===== src/rtl/bank_timing_tracker.sv =====
// Per-bank DRAM timing tracker: tRAS/tRCD/tRP countdowns driven by multi-slot command
// batches, with sub-slot offset compensation and saturating decrement.
`timescale 1ns/1ps
module bank_timing_tracker #(
    parameter int CMD_TYPE_WIDTH = 3,
    parameter int NUM_RNK        = 1,
    parameter int NUM_BG         = 2,
    parameter int NUM_BNK        = 4,
    parameter int RNK_SEL_WIDTH  = 1,
    parameter int BG_SEL_WIDTH   = 1,
    parameter int BNK_SEL_WIDTH  = 2,
    parameter int NUM_SLOTS      = 4,
    parameter int TIME_WIDTH     = 6,
    parameter int T_RAS          = 32,
    parameter int T_RCD          = 14,
    parameter int T_RP           = 14,
    parameter logic [CMD_TYPE_WIDTH-1:0] ACT_CODE  = 1,
    parameter logic [CMD_TYPE_WIDTH-1:0] PRE_CODE  = 2,
    parameter logic [CMD_TYPE_WIDTH-1:0] PREA_CODE = 3,
    parameter real TCQ           = 0.1,
    localparam int NBT           = NUM_RNK * NUM_BG * NUM_BNK
) (
    input  logic                                       i_clk,
    input  logic                                       i_rstn,
    input  logic [NUM_SLOTS-1:0]                       i_cmd_vld,
    input  logic [NUM_SLOTS-1:0][CMD_TYPE_WIDTH-1:0]   i_cmd_type,
    input  logic [NUM_SLOTS-1:0][RNK_SEL_WIDTH-1:0]    i_cmd_rnk,
    input  logic [NUM_SLOTS-1:0][BG_SEL_WIDTH-1:0]     i_cmd_bg,
    input  logic [NUM_SLOTS-1:0][BNK_SEL_WIDTH-1:0]    i_cmd_bnk,
    output logic [NBT-1:0][TIME_WIDTH-1:0]             o_ras_counter,
    output logic [NBT-1:0][TIME_WIDTH-1:0]             o_rcd_counter,
    output logic [NBT-1:0][TIME_WIDTH-1:0]             o_rp_counter,
    output logic [NBT-1:0]                             o_pre_ok,
    output logic [NBT-1:0]                             o_cas_ok,
    output logic [NBT-1:0]                             o_act_ok
);

    typedef logic [TIME_WIDTH-1:0] cnt_t;

    localparam logic signed [TIME_WIDTH:0] STEP = (TIME_WIDTH+1)'(NUM_SLOTS);

    if (NUM_SLOTS < 1 || NUM_SLOTS > 8) begin : g_bad_slots
        $error("NUM_SLOTS must be in 1..8");
    end
    if (NUM_SLOTS >= 2**TIME_WIDTH) begin : g_bad_step
        $error("NUM_SLOTS must fit in TIME_WIDTH bits");
    end
    if (T_RAS >= 2**TIME_WIDTH || T_RCD >= 2**TIME_WIDTH || T_RP >= 2**TIME_WIDTH) begin : g_bad_time
        $error("timing values must be below 2**TIME_WIDTH");
    end
    if (TCQ < 0.0) begin : g_bad_tcq
        $error("TCQ must be non-negative");
    end

    // Clamp a signed intermediate to zero; the extra bit keeps underflow visible.
    function automatic cnt_t sat0(input logic signed [TIME_WIDTH:0] val);
        if (val < 0) return '0;
        return val[TIME_WIDTH-1:0];
    endfunction

    // A command in slot s issued NUM_SLOTS - s DRAM clocks before the next edge.
    function automatic cnt_t load_val(input int t, input int s);
        logic signed [TIME_WIDTH:0] tv;
        logic signed [TIME_WIDTH:0] ov;
        tv = (TIME_WIDTH+1)'(t);
        ov = (TIME_WIDTH+1)'(NUM_SLOTS - s);
        return sat0(tv - ov);
    endfunction

    function automatic cnt_t countdown(input cnt_t c);
        return sat0($signed({1'b0, c}) - STEP);
    endfunction

    function automatic logic hit_rank(input int b, input logic [RNK_SEL_WIDTH-1:0] r);
        return int'(r) == b / (NUM_BG * NUM_BNK);
    endfunction

    function automatic logic hit_bank(input int b,
                                      input logic [RNK_SEL_WIDTH-1:0] r,
                                      input logic [BG_SEL_WIDTH-1:0]  g,
                                      input logic [BNK_SEL_WIDTH-1:0] k);
        return hit_rank(b, r) &&
               (int'(g) == (b / NUM_BNK) % NUM_BG) &&
               (int'(k) == b % NUM_BNK);
    endfunction

    logic [NBT-1:0][TIME_WIDTH-1:0] ras_p0, rcd_p0, rp_p0;
    logic [NBT-1:0][TIME_WIDTH-1:0] ras_p1, rcd_p1, rp_p1;

    // Stage p0: next counter values; later slots overwrite earlier ones.
    always_comb begin
        for (int b = 0; b < NBT; b++) begin
            ras_p0[b] = countdown(ras_p1[b]);
            rcd_p0[b] = countdown(rcd_p1[b]);
            rp_p0[b]  = countdown(rp_p1[b]);
        end
        for (int s = 0; s < NUM_SLOTS; s++) begin
            if (i_cmd_vld[s]) begin
                for (int b = 0; b < NBT; b++) begin
                    if (i_cmd_type[s] == ACT_CODE &&
                        hit_bank(b, i_cmd_rnk[s], i_cmd_bg[s], i_cmd_bnk[s])) begin
                        ras_p0[b] = load_val(T_RAS, s);
                        rcd_p0[b] = load_val(T_RCD, s);
                    end
                    if (i_cmd_type[s] == PRE_CODE &&
                        hit_bank(b, i_cmd_rnk[s], i_cmd_bg[s], i_cmd_bnk[s])) begin
                        rp_p0[b] = load_val(T_RP, s);
                    end
                    if (i_cmd_type[s] == PREA_CODE && hit_rank(b, i_cmd_rnk[s])) begin
                        rp_p0[b] = load_val(T_RP, s);
                    end
                end
            end
        end
    end

    // Stage p1: registered counters.
    always_ff @(posedge i_clk or negedge i_rstn) begin
        if (!i_rstn) begin
            ras_p1 <= '0;
            rcd_p1 <= '0;
            rp_p1  <= '0;
        end else begin
            ras_p1 <= ras_p0;
            rcd_p1 <= rcd_p0;
            rp_p1  <= rp_p0;
        end
    end

    always_comb begin
        for (int b = 0; b < NBT; b++) begin
            o_pre_ok[b] = (ras_p1[b] == '0);
            o_cas_ok[b] = (rcd_p1[b] == '0);
            o_act_ok[b] = (rp_p1[b] == '0);
        end
    end

    assign o_ras_counter = ras_p1;
    assign o_rcd_counter = rcd_p1;
    assign o_rp_counter  = rp_p1;

endmodule

===== config.mk =====
export PLATFORM = asap7
export DESIGN_NAME = bank_timing_tracker
export DESIGN_NICKNAME = d
export VERILOG_FILES = /design/src/rtl/bank_timing_tracker.sv
export SDC_FILE = /design/constraint.sdc
export NUM_CORES = 1
export LEC_CHECK = 0
export ABC_AREA = 1
export BUFFER_PORTS_ARGS = -buffer_cell BUFx2_ASAP7_75t_R
export CORE_MARGIN = 1.5
export CORE_UTILIZATION = 45
export CORNER = BC
export DETAILED_ROUTE_END_ITERATION = 10
export PLACE_DENSITY = 0.68
export SYNTH_ARGS = -nofsm -noshare
export SYNTH_HDL_FRONTEND = slang
export SYNTH_SLANG_ARGS = --single-unit

===== constraint.sdc =====
# times in ps, capacitances in fF
create_clock -name i_clk -period 410 [get_ports i_clk]
set_input_delay 20.5 -clock i_clk [delete_from_list [all_inputs] [get_ports i_clk]]
set_output_delay 20.5 -clock i_clk [all_outputs]
set_load 5 [all_outputs]

==> flow_summary.yaml, run 1 <==
run_status:
  status: "finished clean"
yosys:
  ys_seq_elements: 144
  synth_top_cell_by_area: "DFFASRHQNx1"
  synth-simple-area-share_pct: 33.5
  synth_compound_area_share_pct: 18.8
  synth_area_leaders: "DFFASRHQNx1 (38%), NAND2x1 (11%), NOR2x1 (9.0%)"
  synth_top_area_share_pct: 38.4
  synth_comb_area_leader: "simple AND/OR/NAND/NOR gates"
  syn_area_per_cell_um2: 0.126
  synthCells: 1133
  ys_seq_area_share_pct: 38.4
  synth_warnings: 1
  synth_fa_ha_area_share_pct: 0
  yosys.area_share.xor_xnor_pct: 0.902
  synth_cell_types: 25
  syn_area_um2: 142
floorplan:
  row_count: 65
  dieHeight_um: 20.8
  io_pins: 202
  core_area_um2: 311
  die-area_um2: 432
  die_w_um: 20.8
  start_util_pct: 45.7
timing:
  fin_crit_ps: 236
  maxSlewHeadroom_pct: 29.3
  setup_ws_ps: 174
  setup_viol: 0
  rsz0062_at_grt: "no"
  finalSetupTns_ps: 0
  finalMaxSlewViolations: 0
  max_freq_mhz: 4240
  hold_viol_final: 0
  clock-skew-final_ps: 3.99
  worst_pin_slew_ps: 226
  period_share_pct: 57.5
place:
  place_ws_ps: 136
  port-buffer-count: 201
  place.gp.congestion: 0.570
  dp.cells: 1592
  dp_hpwl_mm: 2.68
power_and_ir_drop:
  power_leakage_nw: 87.7
  pwr_density_cell_nw_per_um2: 16000
  vdd_ir_drop_max_v: 0.00403
  power.total_mw: 2.75
finish:
  antennaDiodeCount: 0
  final_util_pct: 55.3
  layout-drive-gt1-share_pct: 20.2
  instances_no_fill: 1634
  final_common_cell: "INVx1"
  area_growth_syn_to_layout_pct: 20.9
  mostFrequentLayoutCells: "INVx1 (234), BUFx2 (212), NAND2x1 (178)"
  fin_nets: 1527
worst_setup_path:
  path_class: "flop to output port"
  regToRegStartpoint: "o_ras_counter[26]$_DFF_PN0_"
  cp_slowest_stage_delay_ps: 53
  cp_slowest_cell: "DFFASRHQNx1"
  crit_required_ps: 390
  critical_path_peak_fanout: 4
  cp-end-kind: "output port"
  startpoint: "o_ras_counter[26]$_DFF_PN0_"
  start_kind: "flop"
  r2r_cells: 5
  worst_path_most_repeated_cell: "AND3x1"
  r2r_end: "o_ras_counter[28]$_DFF_PN0_"
  r2r_slack_ps: 244
  crit_arrival_ps: 215
  cp_cell_sequence: "AND2x2 -> AND3x1 -> AND3x1 -> BUFx2"
detailed_routing:
  wl_per_cell_um: 2.00
  antenna_left: 0
  drt_iter0_markers: 233
  wirelength_mm: 3.27
  post-route-drc-count: 0
  dr_total_vias: 10600
  drt_first_pass_iters: 4
  avgViaCountPerCell: 6.51
global_route:
  grt_pass1_wl_mm: 5.12
  grt.total_usage_pct: 9.25
  grt_overflow: 0
  grt_pass1_vias: 9888
  grt_start_max_net_pins: 80
clock_tree:
  clk_pin_slew_ps: 11
  cts.sinks: 144
  cts_setup_buffers: 0
  cts_max_level: 4
  cts-root-buf: "BUFx4"
  insertion_delay_ps: 65
  numCtsBuffers: 17
  cts_max_path_buffers: 2
  cts_tree: "built"
run:
  cap_violations: 0
hold_path:
  hp-class: "primary input to asynchronous set/reset pin"
## how the worst max path moves through the flow
stage,end,slack (ps),cells after the start
after detailed placement,o_rcd_counter[40]$_DFF_PN0_,136,4
after CTS,o_pre_ok[6],170,4
after floorplan,o_rcd_counter[13]$_DFF_PN0_,240,6
final,o_pre_ok[4],174,4
after global routing,o_pre_ok[3],166,4
after global placement,o_rcd_counter[40]$_DFF_PN0_,138,4
## through the flow
step	area, um2	hold slack [ps]
2_1_floorplan	148	3.60
3_3_place_gp	166	47.8
3_5_place_dp	166	48.2
4_1_cts	172	0.675
5_1_grt	172	5.81
6_report	172	1.27
## cell usage after synthesis
cell         number
AND2x2           26
AND3x1           53
AND4x1            4
AO21x1           65
AOI21x1          58
AOI22x1          14
BUFx12f           1
BUFx2            11
BUFx3             4
BUFx6f            2
DFFASRHQNx1     144
INVx1           234
INVx2             1
NAND2x1         178
NAND2x2           2
NAND3x1          42
NOR2x1          147
NOR2x2           11
NOR3x1           18
OA21x2           10
OAI21x1          96
OR4x1             3
TIEHIx1           1
XNOR2x2           1
XOR2x2            7
## routing by layer
metal	vias to the layer above	GRT usage, %	wire [um]
M3	551	18.2	1580
M4	139	2.99	282
M6	0	0	0
M1	4114	-	-
M5	2	3.03	155
M7	-	0	0
M2	5826	21.1	1250
## area by class of cell
cell class,count,area [um2]
clock buffers,24,4.88
clock inverters,6,0.510
fillers,1780,139
inverters,235,10.3
multi-input cells,735,75.6
flip-flops and latches,144,54.6
well taps,130,3.79
tie cells,144,6.30
repair buffers,216,15.9
## registers in the layout, summed over array words and instances (netlist names)
register / count
o_ras_counter: 48
o_rcd_counter: 48
o_rp_counter: 48
## critical path, delay by kind of cell (launching register included)
| kind | cells | cell delay [ps] |
|---|---|---|
| buffers and inverters | 1 | 20 |
| flip-flops | 1 | 53 |
| AND/OR/NAND/NOR | 3 | 78 |
## what timing repair did
action / 4_1_cts / 5_1_grt
hold buffers: 11 / 1
endpoints found under the hold margin: 87 / 8
setup endpoints to repair: 0 / 0
gates resized for setup: 0 / 0
## kinds of logic (layout without fill, tap and decap cells)
family / Yosys count / after routing
AND/OR/NAND/NOR: 484 / 484
buffers and inverters: 253 / 481
AO/OA/AOI/OAI: 243 / 243
flip-flops: 144 / 144
XOR/XNOR: 8 / 8
other: 1 / 144
## power by group
group	internal, mW	switching [mW]	leakage [nW]
combinational	0.583	0.915	67.4
sequential	0.574	0.126	15.2
clock	0.343	0.214	5.03
Note: power is estimated with default switching activity, not from simulation.
==> inputs of run 2 (changes only) <==
Settings changed: PLACE_DENSITY 0.68 to 0.7.
Clock period 410 ps to 210 ps, I/O delays scaled along.
==> flow_summary.yaml, run 2 (same netlist as run 1, synthesis figures left out) <==
worst_setup_path:
  start_kind: "flop"
  path_class: "flop to output port"
  crit_required_ps: 200
  r2r_slack_ps: 43
  cp-end-kind: "output port"
  r2r_cells: 8
  regToRegStartpoint: "o_rp_counter[39]$_DFF_PN0_"
  crit_arrival_ps: 195
  cp_slowest_stage_delay_ps: 42
  critical_path_peak_fanout: 4
  cp_cell_sequence: "AND2x2 -> NAND2x2 -> NOR2x1 -> AND3x1 -> BUFx3"
  cpLargestDelayFamily: "simple AND/OR/NAND/NOR gates"
  cp_slowest_cell: "DFFASRHQNx1"
  r2r_end: "o_rp_counter[36]$_DFF_PN0_"
  cp_num_buf_inv: 1
detailed_routing:
  avgViaCountPerCell: 6.45
  dr_total_vias: 11000
  wirelength_mm: 3.37
  post-route-drc-count: 0
  wl_per_cell_um: 1.98
  drt_first_pass_iters: 4
  antenna_left: 0
  drt_iter0_markers: 163
timing:
  finalMaxSlewViolations: 0
  worst_pin_slew_ps: 87.9
  whs_ps: -2.08
  rsz0062_at_grt: "yes"
  period_share_pct: 97.8
  clock-skew-final_ps: 11.9
  setup_ws_ps: 4.56
  max_freq_mhz: 4870
  finalSetupTns_ps: 0
  fin_crit_ps: 205
  hold_viol_final: 5
  maxSlewHeadroom_pct: 72.5
  setup_viol: 0
power_and_ir_drop:
  power_leakage_nw: 95.4
  clockPowerShare_pct: 17.4
  vdd_ir_drop_max_v: 0.00798
  pwr_density_cell_nw_per_um2: 31800
  internal-power_mw: 3.15
  p_seq_share_pct: 22.9
  swShare_pct: 44.9
  power.total_mw: 5.71
  net-switching-power_mw: 2.56
  combPwrFrac_pct: 59.8
finish:
  final_common_cell: "INVx1"
  fillCellCount: 1684
  fin_nets: 1597
  layout-drive-gt1-share_pct: 25.1
  area_growth_syn_to_layout_pct: 26.4
  mostFrequentLayoutCells: "INVx1 (234), BUFx2 (222), NAND2x1 (172)"
  instances_no_fill: 1706
  final_util_pct: 57.8
  postLayoutCellArea_um2: 180
  antennaDiodeCount: 0
place:
  dp.cells: 1602
  dp_hpwl_mm: 2.71
  place_ws_ps: 32.5
  placed_area_um2: 167
  port-buffer-count: 201
  place.gp.congestion: 0.577
clock_tree:
  cts-root-buf: "BUFx4"
  numCtsBuffers: 17
  cts_max_path_buffers: 2
  cts_max_level: 4
  cts_tree: "built"
  clk_pin_slew_ps: 12
  cts.sinks: 144
  insertion_delay_ps: 70
run_status:
  violations: "hold timing"
  status: "finished, violations left"
hold_path:
  hold_depth: 6
  hp-start: "i_cmd_bnk[3]"
  hp-class: "primary input to flop"
  whs_endpoint: "o_rcd_counter[14]$_DFF_PN0_"
global_route:
  grt_pass1_vias: 10100
  grt_start_max_net_pins: 39
  grt.total_usage_pct: 9.37
  grt_pass1_wl_mm: 5.18
  grt_overflow: 0
run:
  cap_violations: 0
floorplan:
  row_count: 65
  core_area_um2: 311
  die_w_um: 20.8
  dieHeight_um: 20.8
  die-area_um2: 432
  io_pins: 202
  start_util_pct: 45.7
run 2: cell count changes in the layout (fill, tap and decap cells not counted), sizes merged:
cell,delta
BUF,+69
INV,+3
run 2: how the worst max path moves through the flow:
stage | slack [ps] | to | cells past startpoint | start
after CTS | 0.04 | o_pre_ok[5] | 4 | o_ras_counter[32]$_DFF_PN0_
after floorplan | 50 | o_rcd_counter[13]$_DFF_PN0_ | 6 | i_cmd_vld[1]
final | 5 | o_pre_ok[1] | 5 | o_ras_counter[9]$_DFF_PN0_
after global routing | -1 | o_pre_ok[1] | 5 | o_ras_counter[9]$_DFF_PN0_
after global placement | 35 | o_rp_counter[19]$_DFF_PN0_ | 8 | i_cmd_type[6]
after detailed placement | 32 | o_rcd_counter[35]$_DFF_PN0_ | 6 | i_cmd_type[4]
run 2: final cells by class:
class                   instances  area [um2]  area share, %
clock buffers                  23        4.21           2.34
clock inverters                 9       0.685          0.381
inverters                     235        10.3           5.73
multi-input cells             735        77.8           43.3
flip-flops and latches        144        54.6           30.4
well taps                     130        3.79           2.11
tie cells                     144        6.30           3.50
repair buffers                286        22.0           12.3
run 2: timing repair:
| action | in CTS | in global routing |
|---|---|---|
| setup buffers | 33 | 12 |
| hold buffers | 26 | 1 |
| pin swaps | 2 | 5 |
| hold endpoints to repair | 160 | 1 |
| gates resized for setup | 17 | 30 |
| endpoints found under the setup margin | 18 | 23 |
| gates cloned | 0 | 0 |
run 2: per-layer routing:
layer  vias up  routed length, um  track usage (%)
M3         663               1670             19.2
M4         132                318             2.31
M1        4256                  -                -
M7           -                  0                0
M5           2                131             2.82
M2        5952               1250             21.3
M6           2                  0                0
run 2: power by group through the flow:
| stage | registers, mW | clock network (mW) | logic, mW |
|---|---|---|---|
| floorplan | 1.34 | 0 | 2.34 |
| global placement | 1.37 | 0 | 2.93 |
| detailed placement | 1.38 | 0 | 2.94 |
| CTS | 1.29 | 1.00 | 3.26 |
| global route | 1.32 | 1.03 | 3.55 |
| finish | 1.31 | 0.993 | 3.41 |
run 2: worst register-to-register path: cells and delay by family (launching register included):
family                 cells  stage delay, ps
AND/OR/NAND/NOR            3              44
flip-flops                 1              43
AO/OA/AOI/OAI              3              33
buffers and inverters      2              29
==> inputs of run 3 (changes only) <==
Settings changed: ABC_AREA 1 to not set, PLACE_DENSITY 0.7 to 0.71.
==> flow_summary.yaml, run 3 <==
timing:
  period_share_pct: 98.1
  worst_pin_slew_ps: 126
  setup_ws_ps: 4.05
  whs_ps: 2.09
  hold_viol_final: 0
  clock-skew-final_ps: 4.55
  setup_viol: 0
  rsz0062_at_grt: "yes"
  finalMaxSlewViolations: 0
  fin_crit_ps: 206
  maxSlewHeadroom_pct: 60.5
  max_freq_mhz: 4860
clock_tree:
  cts.sinks: 144
  cts_max_path_buffers: 2
  cts_max_level: 4
  cts_tree: "built"
  numCtsBuffers: 17
  clk_pin_slew_ps: 13
  insertion_delay_ps: 64
  cts-root-buf: "BUFx4"
yosys:
  syn_area_um2: 123
  synth_common_cells: "INVx1 (196), DFFASRHQNx1 (144), AO21x1 (122)"
  synthCells: 935
  ys_seq_elements: 144
  synth_top_cell_by_area: "DFFASRHQNx1"
  syn_area_per_cell_um2: 0.131
  ys_seq_area_share_pct: 44.4
  yosysMostFrequentCell: "INVx1"
  synth_cell_types: 36
  synth_area_leaders: "DFFASRHQNx1 (44%), AO21x1 (8.7%), INVx1 (7.0%)"
  async_reset_ff_share_pct: 100
  synth_top_area_share_pct: 44.4
  ys.flop_type: "DFFASRHQNx1"
  synth_warnings: 1
place:
  port-buffer-count: 201
  place.gp.congestion: 0.574
  place_ws_ps: 24.1
  dp_hpwl_mm: 2.40
  dp.cells: 1390
floorplan:
  core_area_um2: 267
  io_pins: 202
  start_util_pct: 46.1
  die_w_um: 19.5
  die-area_um2: 381
  dieHeight_um: 19.5
  row_count: 60
power_and_ir_drop:
  power_leakage_nw: 93.0
  pwr_density_cell_nw_per_um2: 30600
  vdd_ir_drop_max_v: 0.0155
  power.total_mw: 4.98
detailed_routing:
  routedLengthm2_mm: 1.15
  antenna_left: 0
  post-route-drc-count: 0
  avgViaCountPerCell: 6.79
  drt_first_pass_iters: 3
  wl_m3_mm: 1.53
  dr_total_vias: 10400
  wl_per_cell_um: 2.07
  wl_m4_um: 346
  drt_iter0_markers: 266
  wirelength_mm: 3.16
finish:
  final_util_pct: 61.1
  instances_no_fill: 1527
  area_growth_syn_to_layout_pct: 32.6
  fillCellCount: 1493
  layout-drive-gt1-share_pct: 33.8
  fin_nets: 1428
  final_common_cell: "BUFx2"
  mostFrequentLayoutCells: "BUFx2 (226), INVx1 (196), DFFASRHQNx1 (144), TIEHIx1 (144), AO21x1 (122)"
  register_area_um2: 54.6
  antennaDiodeCount: 0
  multi_input_area_um2: 59.8
run:
  cap_violations: 0
global_route:
  grt_start_max_net_pins: 39
  grt_overflow: 0
  grt_pass1_vias: 9413
  grt.total_usage_pct: 9.65
  grt_pass1_wl_mm: 4.82
worst_setup_path:
  path_class: "flop to output port"
  crit_arrival_ps: 195
  cp-end-kind: "output port"
  crit_required_ps: 200
  r2r_slack_ps: 54
  critical_path_peak_fanout: 5
  start_kind: "flop"
run_status:
  status: "finished clean"
hold_path:
  hp-class: "primary input to flop"
## run 3: cell types whose count changed in the layout (fill, tap and decap cells not counted), sizes merged, moves of 16 or more
| cell | previous run | this run |
|---|---|---|
| AND2 | 26 | 47 |
| AND3 | 53 | 86 |
| AND4 | 4 | 26 |
| AO21 | 65 | 123 |
| AOI21 | 58 | 31 |
| BUF | 309 | 333 |
| INV | 244 | 209 |
| NAND2 | 180 | 27 |
| NAND3 | 42 | 4 |
| NOR2 | 158 | 71 |
| OAI21 | 96 | 2 |
| OR2 | 0 | 16 |
| OR3 | 0 | 20 |
| OR4 | 3 | 21 |
## run 3: worst paths after layout
path                                             startpoint                     endpoint  cells after the start
min in group asynchronous                            i_rstn   o_rcd_counter[7]$_DFF_PN0_                      6
max in group asynchronous                            i_rstn    o_rp_counter[5]$_DFF_PN0_                      6
worst min-delay path                           i_cmd_bnk[7]  o_rcd_counter[20]$_DFF_PN0_                      5
worst min register to register  o_ras_counter[35]$_DFF_PN0_  o_ras_counter[35]$_DFF_PN0_                      1
worst max register to register   o_rp_counter[32]$_DFF_PN0_   o_rp_counter[30]$_DFF_PN0_                      5
worst max-delay path              o_rp_counter[2]$_DFF_PN0_                  o_act_ok[0]                      4
## run 3: layer usage
metal  part of all wire [%]  track usage (%)
M2                       36             21.9
M3                       48             19.1
M4                       11             3.30
M5                      4.3             3.12
M6                        0                0
M7                        0                0
## run 3: stage by stage
| step | instance area (um2) | TNS, ps |
|---|---|---|
| floorplan | 129 | 0 |
| global placement | 146 | 0 |
| finish | 163 | 0 |
| CTS | 160 | 0 |
| global route | 163 | -2.77 |
| detailed placement | 146 | 0 |
## run 3: final cells by class
| cell class | instances | area share, % |
|---|---|---|
| clock buffer | 20 | 2.40 |
| inverter | 200 | 5.40 |
| clock inverter | 12 | 1.10 |
| multi-input combinational | 574 | 36.7 |
| sequential | 144 | 33.5 |
| tap | 120 | 2.15 |
| tie | 144 | 3.86 |
| timing repair buffer | 313 | 14.9 |
## run 3: cell families (layout without fill, tap and decap cells)
kind of cell | Yosys count | count (layout) | share of synthesized area, %
XOR/XNOR | 16 | 16 | 2.09
AO/OA/AOI/OAI | 200 | 200 | 16.2
other | 1 | 144 | 0.0356
AND/OR/NAND/NOR | 358 | 358 | 28.7
buffers and inverters | 216 | 545 | 8.54
flip-flops | 144 | 144 | 44.4
## run 3: critical path: stages (launching register included)
cell	delay, ps
DFFASRHQNx1	53
AND3x1	23
AND2x2	19
AND3x1	19
BUFx3	17
## run 3: timing repair
| item | CTS | global route |
|---|---|---|
| pin swaps | 2 | 10 |
| setup buffers | 54 | 16 |
| gates resized for setup | 18 | 33 |
| gates cloned | 0 | 0 |
| endpoints found under the hold margin | 72 | 1 |
| hold buffers | 34 | 1 |
| setup endpoints to repair | 24 | 23 |
## run 3: where the power goes
part	switching [mW]	internal, mW	leakage, nW	total (mW)
clock	0.469	0.560	4.61	1.03
combinational	1.49	1.31	73.3	2.80
sequential	0.144	1.01	15.1	1.15
total	2.11	2.87	93.0	4.98
